<file path="src/rtl/fb_pkg.sv">
// Shared definitions for the framebuffer write side: default geometry,
// MIPI-DCS opcodes understood by the writer, and the command FSM encoding.
package fb_pkg;

    localparam int FB_H_DEF   = 480;
    localparam int FB_V_DEF   = 320;
    localparam int ADDR_W_DEF = 18;

    localparam logic [7:0] DCS_CASET = 8'h2A;
    localparam logic [7:0] DCS_PASET = 8'h2B;
    localparam logic [7:0] DCS_RAMWR = 8'h2C;

    typedef enum logic [1:0] {
        ST_IDLE  = 2'd0,
        ST_CASET = 2'd1,
        ST_PASET = 2'd2,
        ST_RAMWR = 2'd3
    } fbw_state_t;

endpackage

</file>
<file path="src/rtl/fbw_addr_calc.sv">
// Linear framebuffer address row*FB_H + col, truncated to ADDR_W.
// The 480-pixel-wide frame uses row*512 - row*32 so no multiplier is needed;
// any other width falls back to a generic multiply.
module fbw_addr_calc
    import fb_pkg::*;
#(
    parameter int FB_H   = FB_H_DEF,
    parameter int ADDR_W = ADDR_W_DEF
) (
    input  logic [15:0]       row,
    input  logic [15:0]       col,
    output logic [ADDR_W-1:0] addr
);

    logic [ADDR_W-1:0] row_w;
    logic [ADDR_W-1:0] col_w;

    assign row_w = ADDR_W'(row);
    assign col_w = ADDR_W'(col);

    generate
        if (FB_H == 480) begin : g_shift_add
            assign addr = (row_w << 9) - (row_w << 5) + col_w;
        end else begin : g_mul
            assign addr = row_w * ADDR_W'(FB_H) + col_w;
        end
    endgenerate

endmodule

</file>
<file path="src/rtl/framebuffer_writer.sv">
// Write side of the RGB565 framebuffer: decodes the host DCS byte stream
// (CASET / PASET / RAMWR) into registered RAM write beats.
// Optional build macro FB_WRITER_CLIP_EN suppresses writes for pixels
// outside the FB_H x FB_V frame while the window position keeps advancing.
module framebuffer_writer
    import fb_pkg::*;
#(
    parameter int FB_H   = FB_H_DEF,
    parameter int FB_V   = FB_V_DEF,
    parameter int ADDR_W = ADDR_W_DEF
) (
    input  logic              i_clk,
    input  logic              i_rst_n,
    input  logic              i_valid,
    input  logic              i_dc,
    input  logic [7:0]        i_data,
    output logic [ADDR_W-1:0] o_write_address,
    output logic [15:0]       o_write_data,
    output logic              o_write_enable,
    output logic              o_ramwr_active
);

    fbw_state_t        state, state_nxt;
    logic              cmd_beat, dat_beat, param_beat, pix_beat, in_frame;
    logic [15:0]       sc, ec, sp, ep;
    logic [15:0]       col, row;
    logic [1:0]        pidx;
    logic [23:0]       par_buf;
    logic              phase;
    logic [7:0]        hi_byte;
    logic [ADDR_W-1:0] pix_addr;
    logic              wr_vld_p1;
    logic [ADDR_W-1:0] wr_addr_p1;
    logic [15:0]       wr_data_p1;

    assign cmd_beat   = i_valid & ~i_dc;
    assign dat_beat   = i_valid & i_dc;
    assign param_beat = dat_beat && ((state == ST_CASET) || (state == ST_PASET));
    assign pix_beat   = dat_beat && (state == ST_RAMWR) && phase;

`ifdef FB_WRITER_CLIP_EN
    assign in_frame = (col < 16'(FB_H)) && (row < 16'(FB_V));
`else
    localparam logic FRAME_NONEMPTY = (FB_H > 0) && (FB_V > 0);
    assign in_frame = FRAME_NONEMPTY;
`endif

    fbw_addr_calc #(
        .FB_H   (FB_H),
        .ADDR_W (ADDR_W)
    ) u_addr_calc (
        .row  (row),
        .col  (col),
        .addr (pix_addr)
    );

    // FSM state register
    always_ff @(posedge i_clk or negedge i_rst_n) begin
        if (!i_rst_n) state <= ST_IDLE;
        else          state <= state_nxt;
    end

    // Next state: any command byte re-decodes; the 4th window parameter returns to idle
    always_comb begin
        state_nxt = state;
        if (cmd_beat) begin
            case (i_data)
                DCS_CASET: state_nxt = ST_CASET;
                DCS_PASET: state_nxt = ST_PASET;
                DCS_RAMWR: state_nxt = ST_RAMWR;
                default:   state_nxt = ST_IDLE;
            endcase
        end else if (param_beat && (pidx == 2'd3)) begin
            state_nxt = ST_IDLE;
        end
    end

    // Window parameters: collect three bytes, commit start/end together on the fourth
    always_ff @(posedge i_clk or negedge i_rst_n) begin
        if (!i_rst_n) begin
            sc      <= 16'd0;
            ec      <= 16'(FB_H - 1);
            sp      <= 16'd0;
            ep      <= 16'(FB_V - 1);
            pidx    <= 2'd0;
            par_buf <= 24'd0;
        end else if (cmd_beat) begin
            pidx <= 2'd0;
        end else if (param_beat) begin
            pidx <= pidx + 2'd1;
            case (pidx)
                2'd0: par_buf[23:16] <= i_data;
                2'd1: par_buf[15:8]  <= i_data;
                2'd2: par_buf[7:0]   <= i_data;
                default: begin
                    if (state == ST_CASET) begin
                        sc <= par_buf[23:8];
                        ec <= {par_buf[7:0], i_data};
                    end else begin
                        sp <= par_buf[23:8];
                        ep <= {par_buf[7:0], i_data};
                    end
                end
            endcase
        end
    end

    // Pixel byte phase and window position; advance after each completed pixel
    always_ff @(posedge i_clk or negedge i_rst_n) begin
        if (!i_rst_n) begin
            col     <= 16'd0;
            row     <= 16'd0;
            phase   <= 1'b0;
            hi_byte <= 8'd0;
        end else if (cmd_beat) begin
            phase <= 1'b0;
            if (i_data == DCS_RAMWR) begin
                col <= sc;
                row <= sp;
            end
        end else if (dat_beat && (state == ST_RAMWR)) begin
            if (!phase) begin
                hi_byte <= i_data;
                phase   <= 1'b1;
            end else begin
                phase <= 1'b0;
                if (col == ec) begin
                    col <= sc;
                    row <= (row == ep) ? sp : row + 16'd1;
                end else begin
                    col <= col + 16'd1;
                end
            end
        end
    end

    // Stage p1: registered write beat, one cycle after the second pixel byte
    always_ff @(posedge i_clk or negedge i_rst_n) begin
        if (!i_rst_n) begin
            wr_vld_p1  <= 1'b0;
            wr_addr_p1 <= '0;
            wr_data_p1 <= 16'd0;
        end else begin
            wr_vld_p1 <= pix_beat && in_frame;
            if (pix_beat) begin
                wr_addr_p1 <= pix_addr;
                wr_data_p1 <= {hi_byte, i_data};
            end
        end
    end

    assign o_write_enable  = wr_vld_p1;
    assign o_write_address = wr_addr_p1;
    assign o_write_data    = wr_data_p1;
    assign o_ramwr_active  = (state == ST_RAMWR);

endmodule

</file>
<file path="config.mk">
export PLATFORM = ihp-sg13g2
export DESIGN_NAME = framebuffer_writer
export DESIGN_NICKNAME = d
export VERILOG_FILES = /design/src/rtl/fb_pkg.sv /design/src/rtl/fbw_addr_calc.sv /design/src/rtl/framebuffer_writer.sv
export SDC_FILE = /design/constraint.sdc
export NUM_CORES = 1
export LEC_CHECK = 0
export BUFFER_PORTS_ARGS = -buffer_cell sg13g2_buf_4
export CAP_MARGIN = 10
export CORE_ASPECT_RATIO = 0.9
export CORE_MARGIN = 20
export CORE_UTILIZATION = 60
export DETAILED_ROUTE_END_ITERATION = 16
export HOLD_SLACK_MARGIN = 0.06
export PLACE_DENSITY = 0.88
export SETUP_SLACK_MARGIN = 0.5
export SYNTH_ARGS = -nofsm -noshare
export SYNTH_HDL_FRONTEND = slang
export SYNTH_SLANG_ARGS = --single-unit
</file>
<file path="constraint.sdc">
create_clock -name i_clk -period 5.15 [get_ports i_clk]
set_clock_uncertainty 0.15 [all_clocks]
set_input_delay 0.2575 -clock i_clk [delete_from_list [all_inputs] [get_ports i_clk]]
set_output_delay 0.2575 -clock i_clk [all_outputs]
set_load 0.01 [all_outputs]
</file>
======== Word-level counts from Yosys, hierarchy flattened ========
Cells that the tools add are included.
W data, S select, Z words.
operators by class
  $add $sub $neg .......................... 5
  eq/ne operators ......................... 12
  muxes and demuxes ....................... 19
  bitwise gates (word level) .............. 7
  reductions and logical operators ........ 20
operators with widths
  cell                     count
  $mux W16                 11
  $add A16 B1 Y16 const B  2
  $eq A16 B16 Y1           2
  $eq A8 B6 Y1 const B     3
  $add A18 B16 Y18         1
  $sub A18 B18 Y18         1
  $reduce_and A3 Y1        5
  $reduce_and A4 Y1        3
  $reduce_bool A2 Y1       5
  $eq A2 B2 Y1 const B     4
  $mux W2                  4
  $pmux W2 S3              1
  $not A1 Y1               5
  $eq A2 B1 Y1 const B     2
  $logic_and A1 B1 Y1      4
  $mux W1                  3
  $reduce_or A3 Y1         1
  $add A2 B1 Y2 const B    1
  $and A1 B1 Y1            2
  $logic_not A2 Y1         1
  $ne A2 B1 Y1 const B     1
  $logic_or A1 B1 Y1       1
word-level totals
  flip-flop bits (word level) ............. 168
  bits of input ports ..................... 12
  output and inout bits ................... 36
  logic and storage cells ................. 79

======== Logic depth before layout (Yosys ltp) ========
Gate-level depths: netlist of the first run.
  depth after elaboration ................. 6
  depth in mapped cells ................... 15
  mapped depth without buffers ............ 11

======== Modules after synthesis ========
A second synthesis of the first run with hierarchy kept.
second synthesis, totals
  cell total of the unflattened synthesis .. 868
  area total of the unflattened synthesis .. 16141.5 µm²
by module, submodules not included
  module              instances  cells each  area an instance (µm²)  sequential area each (µm²)
  framebuffer_writer  1          686         14203.8                 8230.1
  fbw_addr_calc       1          182         1937.7                  0.0

======== Least setup slack after synthesis of the first run ========
No wires, ideal clock.
  kind .................................... register -> register
  from .................................... reg col[5]
  to ...................................... reg wr_addr_p1[17] (netlist: o_write_address[17])
  library setup time ...................... 122 ps
  arrival time ............................ 1801 ps
  data required time ...................... 4878 ps
  path slack .............................. 3077 ps
  stages on the path, launching flop included .. 15
  buffers on the path ..................... 3
  period minus slack after synthesis ...... 2073 ps
  path through ............................ dfrbpq_1 -> buf_16 -> nor2b_2 -> a221oi_1 -> o21ai_1 -> a21o_1 -> nand3b_1 -> buf_4 -> a21o_1 -> a21o_1 -> buf_4 -> a221oi_1 -> nand2_2 -> o21ai_1 -> mux2_1
between the ends
  cells in the longest elaborated chain, start to end .. 1
ends and longest elaborated chain
  element                 RTL line                   text
  start, declared         framebuffer_writer.sv:26   logic [15:0] col, row;
  start signal, assigned  framebuffer_writer.sv:131  col <= col + 16'd1;
  $add A18 B16 Y18        fbw_addr_calc.sv:23        assign addr = (row_w << 9) - (row_w << 5) + col_w;
  end signal, assigned    framebuffer_writer.sv:146  wr_addr_p1 <= pix_addr;
  end, declared           framebuffer_writer.sv:33   logic [ADDR_W-1:0] wr_addr_p1;
No other way between the ends.
A chain may end at the register's enable or synchronous reset.

======== Final worst setup path of the first run ========
  from .................................... in i_data[5]
  to ...................................... reg row[11]
between the ends
  cells in the longest elaborated chain, start to end .. 3
ends and longest elaborated chain
  element                      RTL line                   text
  start, declared              framebuffer_writer.sv:16   input logic [7:0] i_data,
  $eq A8 B6 Y1                 framebuffer_writer.sv:117  if (i_data == DCS_RAMWR) begin
  $ne A2 B1 Y1 (no line)       n/a
  $reduce_and A4 Y1 (no line)  n/a
  end signal, assigned         framebuffer_writer.sv:119  row <= sp;
  end signal, assigned         framebuffer_writer.sv:129  row <= (row == ep) ? sp : row + 16'd1;
  end, declared                framebuffer_writer.sv:26
No other way between the ends.

==> impl_summary.md, run 1 <==
Clocking
No sink is reached through more buffers than the 3 on the longest clock path. The clock tree from TritonCTS is done. The TritonCTS sink count is 168. The post-cts repair resize count is 0.

The clock latency at the later pin of the worst-skew pair is 0.37 ns. The clock tree synthesis step divided the H-tree into 5 levels. Buffers added to address setup during post-CTS repair amount to 0. The cell at the root of the clock tree is sg13g2_buf_8.

The number of buffers inserted during clock tree synthesis is 49. The clock-pin slew on the worst setup and hold paths is 0.03 ns.

Synthesis
The count of warnings emitted by yosys is 1. The leading area contributor after synthesis is sg13g2_dfrbpq_1. Summing every instance area after synthesis gives 15700 um2. Each instance of the synthesized netlist takes up on average 18.1 um2. The number of unique standard cell types used by synthesis is 34. Among all cell types in the netlist, the one instantiated most often is sg13g2_dfrbpq_1. The synthesized net count is 880. The commonest cells after synthesis are sg13g2_dfrbpq_1 (168), sg13g2_mux2_1 (95), sg13g2_o21ai_1 (93). The number of synthesized register bits is 168. By area the synthesized netlist is led by sg13g2_dfrbpq_1 (53%), sg13g2_mux2_1 (11%), sg13g2_o21ai_1 (5.4%), sg13g2_xnor2_1 (4.3%), sg13g2_nand2_1 (3.5%). In the synthesized netlist the dominant register cell turns out to be sg13g2_dfrbpq_1. The gate count after technology mapping is 868. Of the synthesized area, sequential elements account for 52.5%. The area share of the largest cell type after synthesis is 52.5%.

Place
At the end of routability-driven placement, the weighted congestion stood at 0.519. The count of input and output buffers is 47. After legalization and detailed placement, the total HPWL measured 21800 um. The cell area reported after detailed placement is 16200 um2.

Power and ir drop
The proportion of power drawn by flip-flops and latches is 55.4%. VDD sags by at most 2.29 mV. For this design the ratio of total power to cell area is 184 nW/um2. The design internal power is 2.76 mW. The net switching power is 534 uW. The portion of total power attributed to combinational logic is 2.9%. Total power for the finished layout comes to 3.30 mW. In this run, the clock network consumes 41.7% of the power. The net switching share of the total power is 16.2%. The leakage power summed over all cells is 600 nW.

Layout
The fraction of layout instances using a drive strength above 1 is 10.3%. Once layout is done, the placed cells without fillers occupy 17900 um2. The area growth from synthesis to layout is 14.3%. The number of nets in the final layout is 986.

Counting the fill cells in the layout gives 980. The antenna diode count is 0.

Routing
In the routed design, unresolved DRC markers number 0. Once detail routing completed, the nets flagged for antenna violations numbered 0. The vias after detailed routing is 6962. The count of routing violations after the opening detailed-route iteration is 637. Dividing the detail-routed wire length by the instance count gives 32.8 um.

The routed design has 32100 um of wire. The pre-antenna-repair detailed-routing pass consisted of 4 iterations. After detailed routing, the number of vias per cell comes to 7.10.

STA
Setup repair after global routing left no endpoint under its margin. The final number of max-transition violations was 0. The final-layout setup total negative slack is 0 ns. After layout, the worst path uses 49.1% of the clock period. The slew of the pin with the lowest slew margin is 0.841 ns. The number of max-fanout violations in the final report is 1. Subtracting the final worst setup slack from the clock period gives 2.53 ns. The peak clock frequency supported by timing is 395 MHz. Setup violations remaining at the end of the flow were counted as 0. Across all hold checks on the routed design, the worst slack comes to 0.133 ns. Measured against its own limit, the worst slew margin works out to 66.5%. The total count of hold-check failures in the final report was 0.

Setup path
By startpoint and endpoint, the worst setup path is classified as input pin to flip-flop. The worst setup path is captured at a flip-flop. The kind of start point of the critical path is an input pin. Along the worst path, the maximum fanout reaches 8. Across all register-to-register paths, the minimum setup slack is 2.70 ns. The required time reported for the critical path endpoint is 5.24 ns. The delay of the slowest cell on the worst path is 0.35 ns. Data arrives at the worst endpoint at 2.62 ns.

The critical path goes through dlygate4sd3_1 > buf_4 > nor2b_1 > nand3b_1 > nor4_1 > nand2b_1 > or2_1 > and2_1 > nor2_1 > buf_1 > buf_1 > a21oi_1 > a21oi_1. The slowest stage of the critical path is the sg13g2_dlygate4sd3_1 cell.

Floorplan
In this run the core area contains 39 standard-cell rows. The initial utilization of the core area, before any placement, comes to 62.6%. In this run the horizontal extent of the chip is 210 um. In this run the count of I/O pins placed on the die edge is 48.

The die area is 40700 um2. The flow inserted 0 tap cells. The die is 193 um tall. The placeable core area is 25000 um2.

Global routing
The total congestion overflow after global routing is 0. The first global-routing pass estimated 48900 um of wire. The number of antenna violations at the first check in global routing is 0. The global-route usage over all layers is 10.6%. The via count of the first global-routing pass is 6701. The largest net degree at the start of global routing is 17.

Status
The final reports fail on fanout limit. The flow ran to the end, but the final reports show violations.

Run
The tool flagged a number of max-cap violations equal to 0.

Hold path
The class of the tightest hold or removal check is flip-flop to flip-flop.
[routing by layer]
layer | share of wire (%) | up-vias | track usage (%) | wire length [um]
Metal5 | 0.12 | - | 0 | 39
Metal4 | 5.8 | 10 | 0.167 | 1860
Metal3 | 43 | 295 | 15.7 | 13700
Metal2 | 52 | 3339 | 28.1 | 16600
Metal1 | - | 3318 | - | -
[final cells by class]
class,instances,area (um2),share of cell area (%)
clock buffer,49,1500,8.40
timing repair buffer,136,1430,7.97
multi-input combinational,576,6470,36.1
clock inverter,8,43.5,0.243
inverter,43,236,1.32
sequential,168,8230,46.0
[placed cells by master, fill, tap and decap left out, drive strengths merged, types with 6 or more instances in the layout]
cell         netlist  final
buf               81    174
dfrbpq           168    168
mux2              95     95
o21ai             93     93
nand2             77     77
a21oi             52     52
inv               43     51
xnor2             46     46
nor2              42     42
a22oi             22     22
xor2              21     21
nor3              16     16
nand2b            16     16
nand3             15     15
nand4             14     14
a21o              13     13
and2              11     11
dlygate4sd3        0     11
nor2b             10     10
or2                6      6
[power groups by stage]
| stage | combinational [mW] | clock, mW | sequential, mW |
|---|---|---|---|
| after floorplan | 0.0520 | 0 | 1.82 |
| after global placement | 0.0828 | 0 | 1.83 |
| after detailed placement | 0.0862 | 0 | 1.84 |
| after CTS | 0.0940 | 1.36 | 1.82 |
| after global routing | 0.103 | 1.43 | 1.83 |
| final | 0.0960 | 1.38 | 1.82 |
[timing repair]
| item | in CTS | in global routing |
|---|---|---|
| endpoints found under the setup margin | 0 | 0 |
| hold buffers | 11 | 0 |
| hold endpoints to repair | 52 | 0 |
[kinds of logic (layout without fill, tap and decap cells)]
logic type,count (synthesis),in the layout,share of synthesized area [%]
AO/OA/AOI/OAI,185,185,11.4
XOR/XNOR,67,67,6.21
buffers and inverters,124,236,6.21
flip-flops,168,168,52.5
multiplexers,95,95,11.0
AND/OR/NAND/NOR,229,229,12.6
[state kept, by name, indices dropped and copies added (netlist names), 2 cells and up]
signal           count
o_write_address     18
pidx                 2
par_buf             24
hi_byte              8
sc                  16
row                 16
o_write_data        16
col                 16
sp                  16
ec                  16
state                2
ep                  16
[path summary, 6_finish.rpt]
path	end	from	cells after the start
setup / recovery	row[11]	i_data[5]	13
hold / removal	o_write_address[6]	o_write_address[6]	2
setup reg to reg	o_write_address[17]	row[2]	12
hold reg to reg	o_write_address[6]	o_write_address[6]	2
max in group asynchronous	sc[3]	i_rst_n	6
min in group asynchronous	sp[8]	i_rst_n	2
[worst max-delay path, delay by kind of cell]
kind                   cells  cell delay, ns
buffers and inverters      4            0.96
AOI/OAI and AO/OA          2            0.18
and+or+nand+nor            7            1.21
[stage by stage]
stage                     utilization [%]  setup WS, ns  cells
final                                71.5          2.62    980
after global routing                 71.5          2.48    980
after CTS                            71.5          2.73    980
after detailed placement             64.6          2.75    912
after global placement               64.6          2.88    912
after floorplan                         -          3.08    868
Power figures use the tool's default switching activity.
==> inputs of run 2 (changes only) <==
Settings changed: CORE_UTILIZATION 60 to 55, PLACE_DENSITY 0.88 to 0.85.
Clock period 5.15 ns to 2.05 ns, I/O delays scaled along.
==> impl_summary.md, run 2 (synthesized netlist as in run 1, its figures left out) <==
Place
The count of input and output buffers is 47. After detailed placement, the design holds a cell count of 951. The detailed placement HPWL is 22100 um.

The final weighted congestion in routability-driven placement is 0.510. The cell area reported after detailed placement is 16500 um2.

STA
The number of max-fanout violations in the final report is 1. Setup repair after global routing could not meet its margin everywhere. In this run the tightest slew margin relative to its limit is 87.2%. The number of setup violations in the final report is 18. The total count of hold-check failures in the final report is 0. The peak clock frequency supported by timing is 418 MHz. The minimum clock period is 2.39 ns. The final number of max-transition violations is 0.

Of the available clock period, the critical path in the final layout requires 117%. The worst setup slack after layout is -0.340 ns. At the pin with the least slew margin, the transition time is 0.322 ns. The final-layout setup total negative slack is -2.33 ns.

Layout
The antenna diode count is 0. Leaving out fill and tap cells, the most frequent cell in the layout is sg13g2_dfrbpq_1. The fraction of layout instances using a drive strength above 1 is 21.6%.

Leaving out fill and tap cells, the most frequent cells in the layout are sg13g2_dfrbpq_1 (150), sg13g2_buf_1 (137), sg13g2_mux2_1 (95). Ranked by flip-flop count, first place goes to par_buf. After routing the design area is 20500 um2. The number of flip-flops in the largest register is 24.

In the final design database the tool counted 1131 nets. Compared with the post-synthesis result, the final layout area differs by 30.6%. The filler cells instantiated in the layout total 932. For this run, the number of standard cells in the final layout without fillers is 1126.

Setup path
The highest-delay cell along the critical path is sg13g2_dfrbpq_2. Of all nets on the critical path, the largest fanout is 4. Broken down by cell family, the worst path's largest delay share belongs to compound AO/OA/AOI/OAI gates. The cell that appears most often on the critical path is sg13g2_buf_2. The critical path goes through nand2b_2 > a221oi_1 > buf_2 > o21ai_1 > buf_2 > a22oi_1 > or3_1 > a22oi_1 > o21ai_1 > buf_1 > buf_2 > mux2_1 > a21o_1 > or4_1 > nand3_1. The total buffers and inverters traversed by the critical path is 4. On the worst path, the slowest cell contributes a delay of 0.20 ns. STA classifies the critical path endpoint as a flip-flop. STA classifies the critical path startpoint as a flip-flop. The type of the worst setup path is flip-flop to flip-flop. For the worst setup path, the data arrival time is 2.49 ns. The required time reported for the critical path endpoint is 2.15 ns.

Routing
In this run the remaining antenna-violating nets after routing total 0. The vias after detailed routing is 8192. In the routed layout, each cell is associated on average with a via count of 7.28. The first detailed-routing pass took 5 iterations.

Summed over all layers, the routed wires come to 41500 um. For this run, design rule violations remaining after detail routing come to 0. The routed wirelength normalized by instance count is 36.8 um. The count of routing violations after the opening detailed-route iteration is 874.

Global routing
The via count of the first global-routing pass is 7419. The wire length of the first global-routing pass is 55500 um. The total congestion overflow after global routing is 0. Entering global routing, the biggest net connects 17 pins. The number of antenna violations at the first check in global routing is 0. The global-route usage over all layers is 11.2%.

Hold path
The class of the tightest hold or removal check is input pin to flip-flop.

Power and ir drop
For this design the static power due to leakage is 671 nW. The design draws 8.42 mW. Dividing total power by cell area gives a power density of 411 nW/um2. The worst voltage drop across the vdd grid is 3.94 mV.

Clocking
The cell at the root of the clock tree is sg13g2_buf_8. The H-tree was split into 5 levels. The number of buffers inserted during clock tree synthesis is 49. The clock tree from TritonCTS is done. Clock-pin slew was measured on the worst setup and hold paths at 0.03 ns. The TritonCTS sink count is 168. For the worst-skew pair, the clock arrives at the later sink with an insertion delay of 0.38 ns. The maximum root-to-sink buffer count is 3.

Status
The final reports fail on fanout limit, setup timing. The run finished, with violations left.

Run
Max-cap violations in this run came to 0.

Floorplan
Across the placement rows, the number of tap cells is 0. The placeable core area is 27500 um2. The y dimension of the die is 200 um. The starting density of the core is 56.9%. Measured along the x axis, the die boundary spans 218 um. The number of placement rows is 41.

The number of top-level pins is 48. The floorplan step defined a die boundary enclosing 43600 um2.
run 2: cell types whose count changed in the layout (fill, tap and decap cells not counted), sizes merged:
cell | previous run | this run
buf | 174 | 319
dlygate4sd2 | 0 | 1
run 2: area by class of cell:
type / instances / area (um2) / area share [%]
Inverter: 43 / 254 / 1.24
Timing Repair Buffer: 281 / 3760 / 18.4
Clock inverter: 8 / 43.5 / 0.213
Clock buffer: 50 / 1510 / 7.39
Multi-Input combinational cell: 576 / 6630 / 32.4
Sequential cell: 168 / 8260 / 40.4
run 2: path summary, 6_finish.rpt:
| check | depth (start not counted) | endpoint | start | slack, ns |
|---|---|---|---|---|
| min in group asynchronous | 3 | sc[2] | i_rst_n | 0.39 |
| worst max register to register | 15 | o_write_address[14] | row[1] | -0.34 |
| worst min register to register | 2 | o_write_address[11] | o_write_address[11] | 0.14 |
| max in group asynchronous | 5 | par_buf[3] | i_rst_n | 0.82 |
| worst max-delay path | 15 | o_write_address[14] | row[1] | -0.34 |
| worst min-delay path | 4 | pidx[0] | i_dc | 0.09 |
run 2: per-layer routing:
metal | wire [um] | track usage, %
Metal2 | 20300 | 29.9
Metal4 | 5440 | 1.24
Metal3 | 15600 | 15.6
Metal5 | 77 | 0
run 2: where the power goes:
| group | switching, mW | internal, mW |
|---|---|---|
| Combinational | 0.168 | 0.158 |
| Clock | 1.17 | 2.33 |
| Sequential | 0.0709 | 4.51 |
| Total | 1.41 | 7.00 |
run 2: metrics by stage:
stage | utilization, % | setup slack [ns] | hold slack, ns
2_1_floorplan | - | 0.0137 | 0.0495
5_1_grt | 74.4 | -0.431 | 0.0782
6_report | 74.4 | -0.340 | 0.0857
4_1_cts | 70.7 | -0.0131 | 0.126
3_3_place_gp | 60.1 | 0.0319 | 0.123
3_5_place_dp | 60.1 | -0.0531 | 0.129
run 2: worst reg2reg max path: stages (launching register included):
cell and delay (ns):
sg13g2_dfrbpq_2 0.20, sg13g2_nand2b_2 0.14, sg13g2_a221oi_1 0.18, sg13g2_buf_2 0.15, sg13g2_o21ai_1 0.07, sg13g2_buf_2 0.11
sg13g2_a22oi_1 0.17, sg13g2_or3_1 0.15, sg13g2_a22oi_1 0.06, sg13g2_o21ai_1 0.17, sg13g2_buf_1 0.11, sg13g2_buf_2 0.09
sg13g2_mux2_1 0.16, sg13g2_a21o_1 0.12, sg13g2_or4_1 0.19, sg13g2_nand3_1 0.04
run 2: repair_timing:
item                       CTS  global route
hold endpoints to repair    82            38
pin swaps                   50            58
setup buffers               55            50
gates resized for setup    119            88
setup endpoints to repair   60           109
hold buffers                11             6
==> inputs of run 3 (changes only) <==
Settings changed: CORE_UTILIZATION 55 to 60, PLACE_DENSITY 0.85 to 0.88.
Clock period 2.05 ns to 2.8 ns, I/O delays scaled along.
==> impl_summary.md, run 3 (synthesized netlist as in run 1, its figures left out) <==
STA
The slew of the pin with the lowest slew margin is 0.852 ns. The final number of max-transition violations is 0. Setup repair after global routing left no endpoint under its margin.

The total count of hold-check failures in the final report is 0. The worst max-slew margin expressed relative to the limit is 66.0%. The minimum clock period is 2.27 ns.

Dividing the final minimum period by the clock period gives 81.1%. The number of setup violations in the final report is 0. The number of max-fanout violations in the final report is 1. In the final timing run, aggregate negative setup slack is 0 ns. The peak clock frequency supported by timing is 440 MHz.

Layout
In the final layout, the multi-input gates occupy 6490 um2. The net count of the finished layout is 1018. The library cells used most frequently in the layout, excluding fill and tap cells, are sg13g2_dfrbpq_1 (165), sg13g2_buf_1 (101), sg13g2_mux2_1 (95). Compared with the post-synthesis result, the final layout area differs by 16.2%. Once layout is complete, the utilization of the core stands at 72.7%.

The number of standard cells in the final layout excluding fillers is 1012. Counting the fill cells in the layout gives 955. The register with the most flip-flops in the final layout is par_buf. The number of antenna diodes in the final layout is 0. The register area is 8240 um2. The register with the most flip-flops in the layout has 24 of them. The fraction of layout instances using a drive strength above 1 is 11.5%. The library cell used most frequently in the layout, excluding fill and tap cells, is sg13g2_dfrbpq_1.

Clocking
The H-tree generated during clock tree synthesis spans 5 levels. The clock latency at the later pin of the worst-skew pair is 0.37 ns. TritonCTS built the clock tree. The TritonCTS sink count is 168. The maximum root-to-sink buffer count is 3. The clock-pin slew on the worst setup and hold paths is 0.03 ns. Clock tree synthesis selected as its root buffer the cell sg13g2_buf_8. The number of buffers inserted during clock tree synthesis is 49.

Routing
After detailed routing, the number of vias per cell comes to 7.04. Summed over all layers, the routed wires come to 32700 um. Dividing the detail-routed wire length by the instance count gives 32.3 um.

The vias after detailed routing is 7121. The antenna violation net count after detailed routing is 0. The remaining design rule violation count is 0. For this run, the detailed router's first-pass iteration total came to 5.

In this run, the number of DRC markers left after iteration 0 of detailed routing was 534.

Hold path
The class of the tightest hold or removal check is flip-flop to flip-flop. The count of cells along the worst hold path is 2. The hold path endpoint is o_write_address[9]. The source of the worst hold timing path is o_write_address[9].

Global routing
The first global-routing pass estimated 49800 um of wire. Summed over all layers, the global routing overflow is 0. The largest net degree at the start of global routing is 17.

The global-route usage over all layers is 10.7%. The via count of the first global-routing pass was 6874. The number of antenna violations at the first check in global routing was 0.

Floorplan
The number of placement rows is 39. 48 I/O pins were placed. The flow inserted 0 tap cells. The die width is 210 um.

The total area inside the core boundary comes to 25000 um2. For this configuration, the core starts out at a cell density of 62.6%. The y dimension of the die is 193 um. The die area is 40700 um2.

Power and ir drop
Power comes to 6.05 mW. Summed over all nets, the switching power comes to 969 uW. VDD sags by at most 3.59 mV.

Net switching is 16.0% of the power. The power per standard cell area is 332 nW/um2. The clock network burns 41.6% of the power. Sequential cells burn 55.4% of the power. In this run, the combinational gates consume 3.0% of the power. The design internal power is 5.08 mW. The analysis attributes to cell leakage a power of 586 nW.

Setup path
For the worst setup path, the data arrival time is 2.37 ns. The cell depth of the worst flop-to-flop path is 12. The startpoint of the worst-slack reg-to-reg timing path is row[1]. The critical-path maximum fanout is 8. The worst setup path is of the flip-flop to flip-flop kind.

The required time reported for the critical path endpoint is 2.90 ns. The critical path starts at row[1]. The kind of capture point of the worst setup path is a flip-flop. The kind of start point of the critical path is a flip-flop. Setup slack on the worst reg-to-reg path comes out at 0.53 ns. The endpoint identified for the worst register-to-register timing path is o_write_address[17].

Place
In this run the tool buffered the top-level ports with 47 buffer cells. In this run, placement finished with an instance count of 915. The final weighted congestion in routability-driven placement is 0.519. The detailed placement HPWL is 21300 um.

Status
The flow ran to the end, but the final reports show violations. The final reports fail on fanout limit.

Run
The count of max-cap constraint violations is 0.
## run 3: cell types whose count changed in the layout (fill, tap and decap cells not counted), sizes merged
cell / previous run / this run
buf: 319 / 205
dlygate4sd2: 1 / 0
dlygate4sd3: 11 / 12
## run 3: how the worst max path moves through the flow
stage | endpoint
global placement | o_write_address[17]
detailed placement | o_write_address[17]
global route | o_write_address[17]
CTS | row[15]
finish | o_write_address[17]
floorplan | o_write_address[17]
## run 3: power groups by stage
stage / registers, mW / clock network (mW) / logic, mW
detailed placement: 3.38 / 0 / 0.157
global route: 3.36 / 2.62 / 0.198
global placement: 3.37 / 0 / 0.152
floorplan: 3.35 / 0 / 0.0955
CTS: 3.35 / 2.51 / 0.177
finish: 3.35 / 2.52 / 0.183
## run 3: per-layer routing
| metal | vias up | share of wire, % | global-route usage (%) | wire length [um] |
|---|---|---|---|---|
| Metal3 | 348 | 42 | 15.9 | 13800 |
| Metal5 | - | 0.070 | 0 | 23 |
| Metal2 | 3404 | 52 | 28.3 | 16900 |
| Metal4 | 4 | 6.1 | 0.445 | 2000 |
| Metal1 | 3365 | - | - | - |
## run 3: stage by stage
step	hold slack [ns]	setup WS [ns]	area, um2
floorplan	0.0870	0.727	15700
detailed placement	0.128	0.380	16200
global placement	0.124	0.515	16200
CTS	0.135	0.505	18000
finish	0.132	0.529	18200
global route	0.147	0.443	18200
## run 3: timing repair
item / in CTS / in global routing
resized for setup: 0 / 13
pin swaps: 3 / 16
gates cloned: 0 / 0
endpoints found under the hold margin: 76 / 0
setup endpoints to repair: 4 / 20
setup buffers: 5 / 23
hold buffers: 12 / 0
## run 3: final cells by class
type | instances | area share [%]
Clock buffer | 49 | 8.26
Clock inverter | 8 | 0.239
Inverter | 43 | 1.30
Multi-Input combinational cell | 576 | 35.6
Sequential cell | 168 | 45.2
Timing Repair Buffer | 168 | 9.36
## run 3: critical path, cell delays in order (launching register included)
cell and delay [ns]:
sg13g2_dfrbpq_1 0.19, sg13g2_buf_2 0.14, sg13g2_xor2_1 0.15, sg13g2_xnor2_1 0.17
sg13g2_o21ai_1 0.15, sg13g2_a22oi_1 0.15, sg13g2_or3_1 0.18, sg13g2_a22oi_1 0.08
sg13g2_o21ai_1 0.16, sg13g2_a221oi_1 0.22, sg13g2_nand2_2 0.11, sg13g2_o21ai_1 0.12
sg13g2_mux2_1 0.18
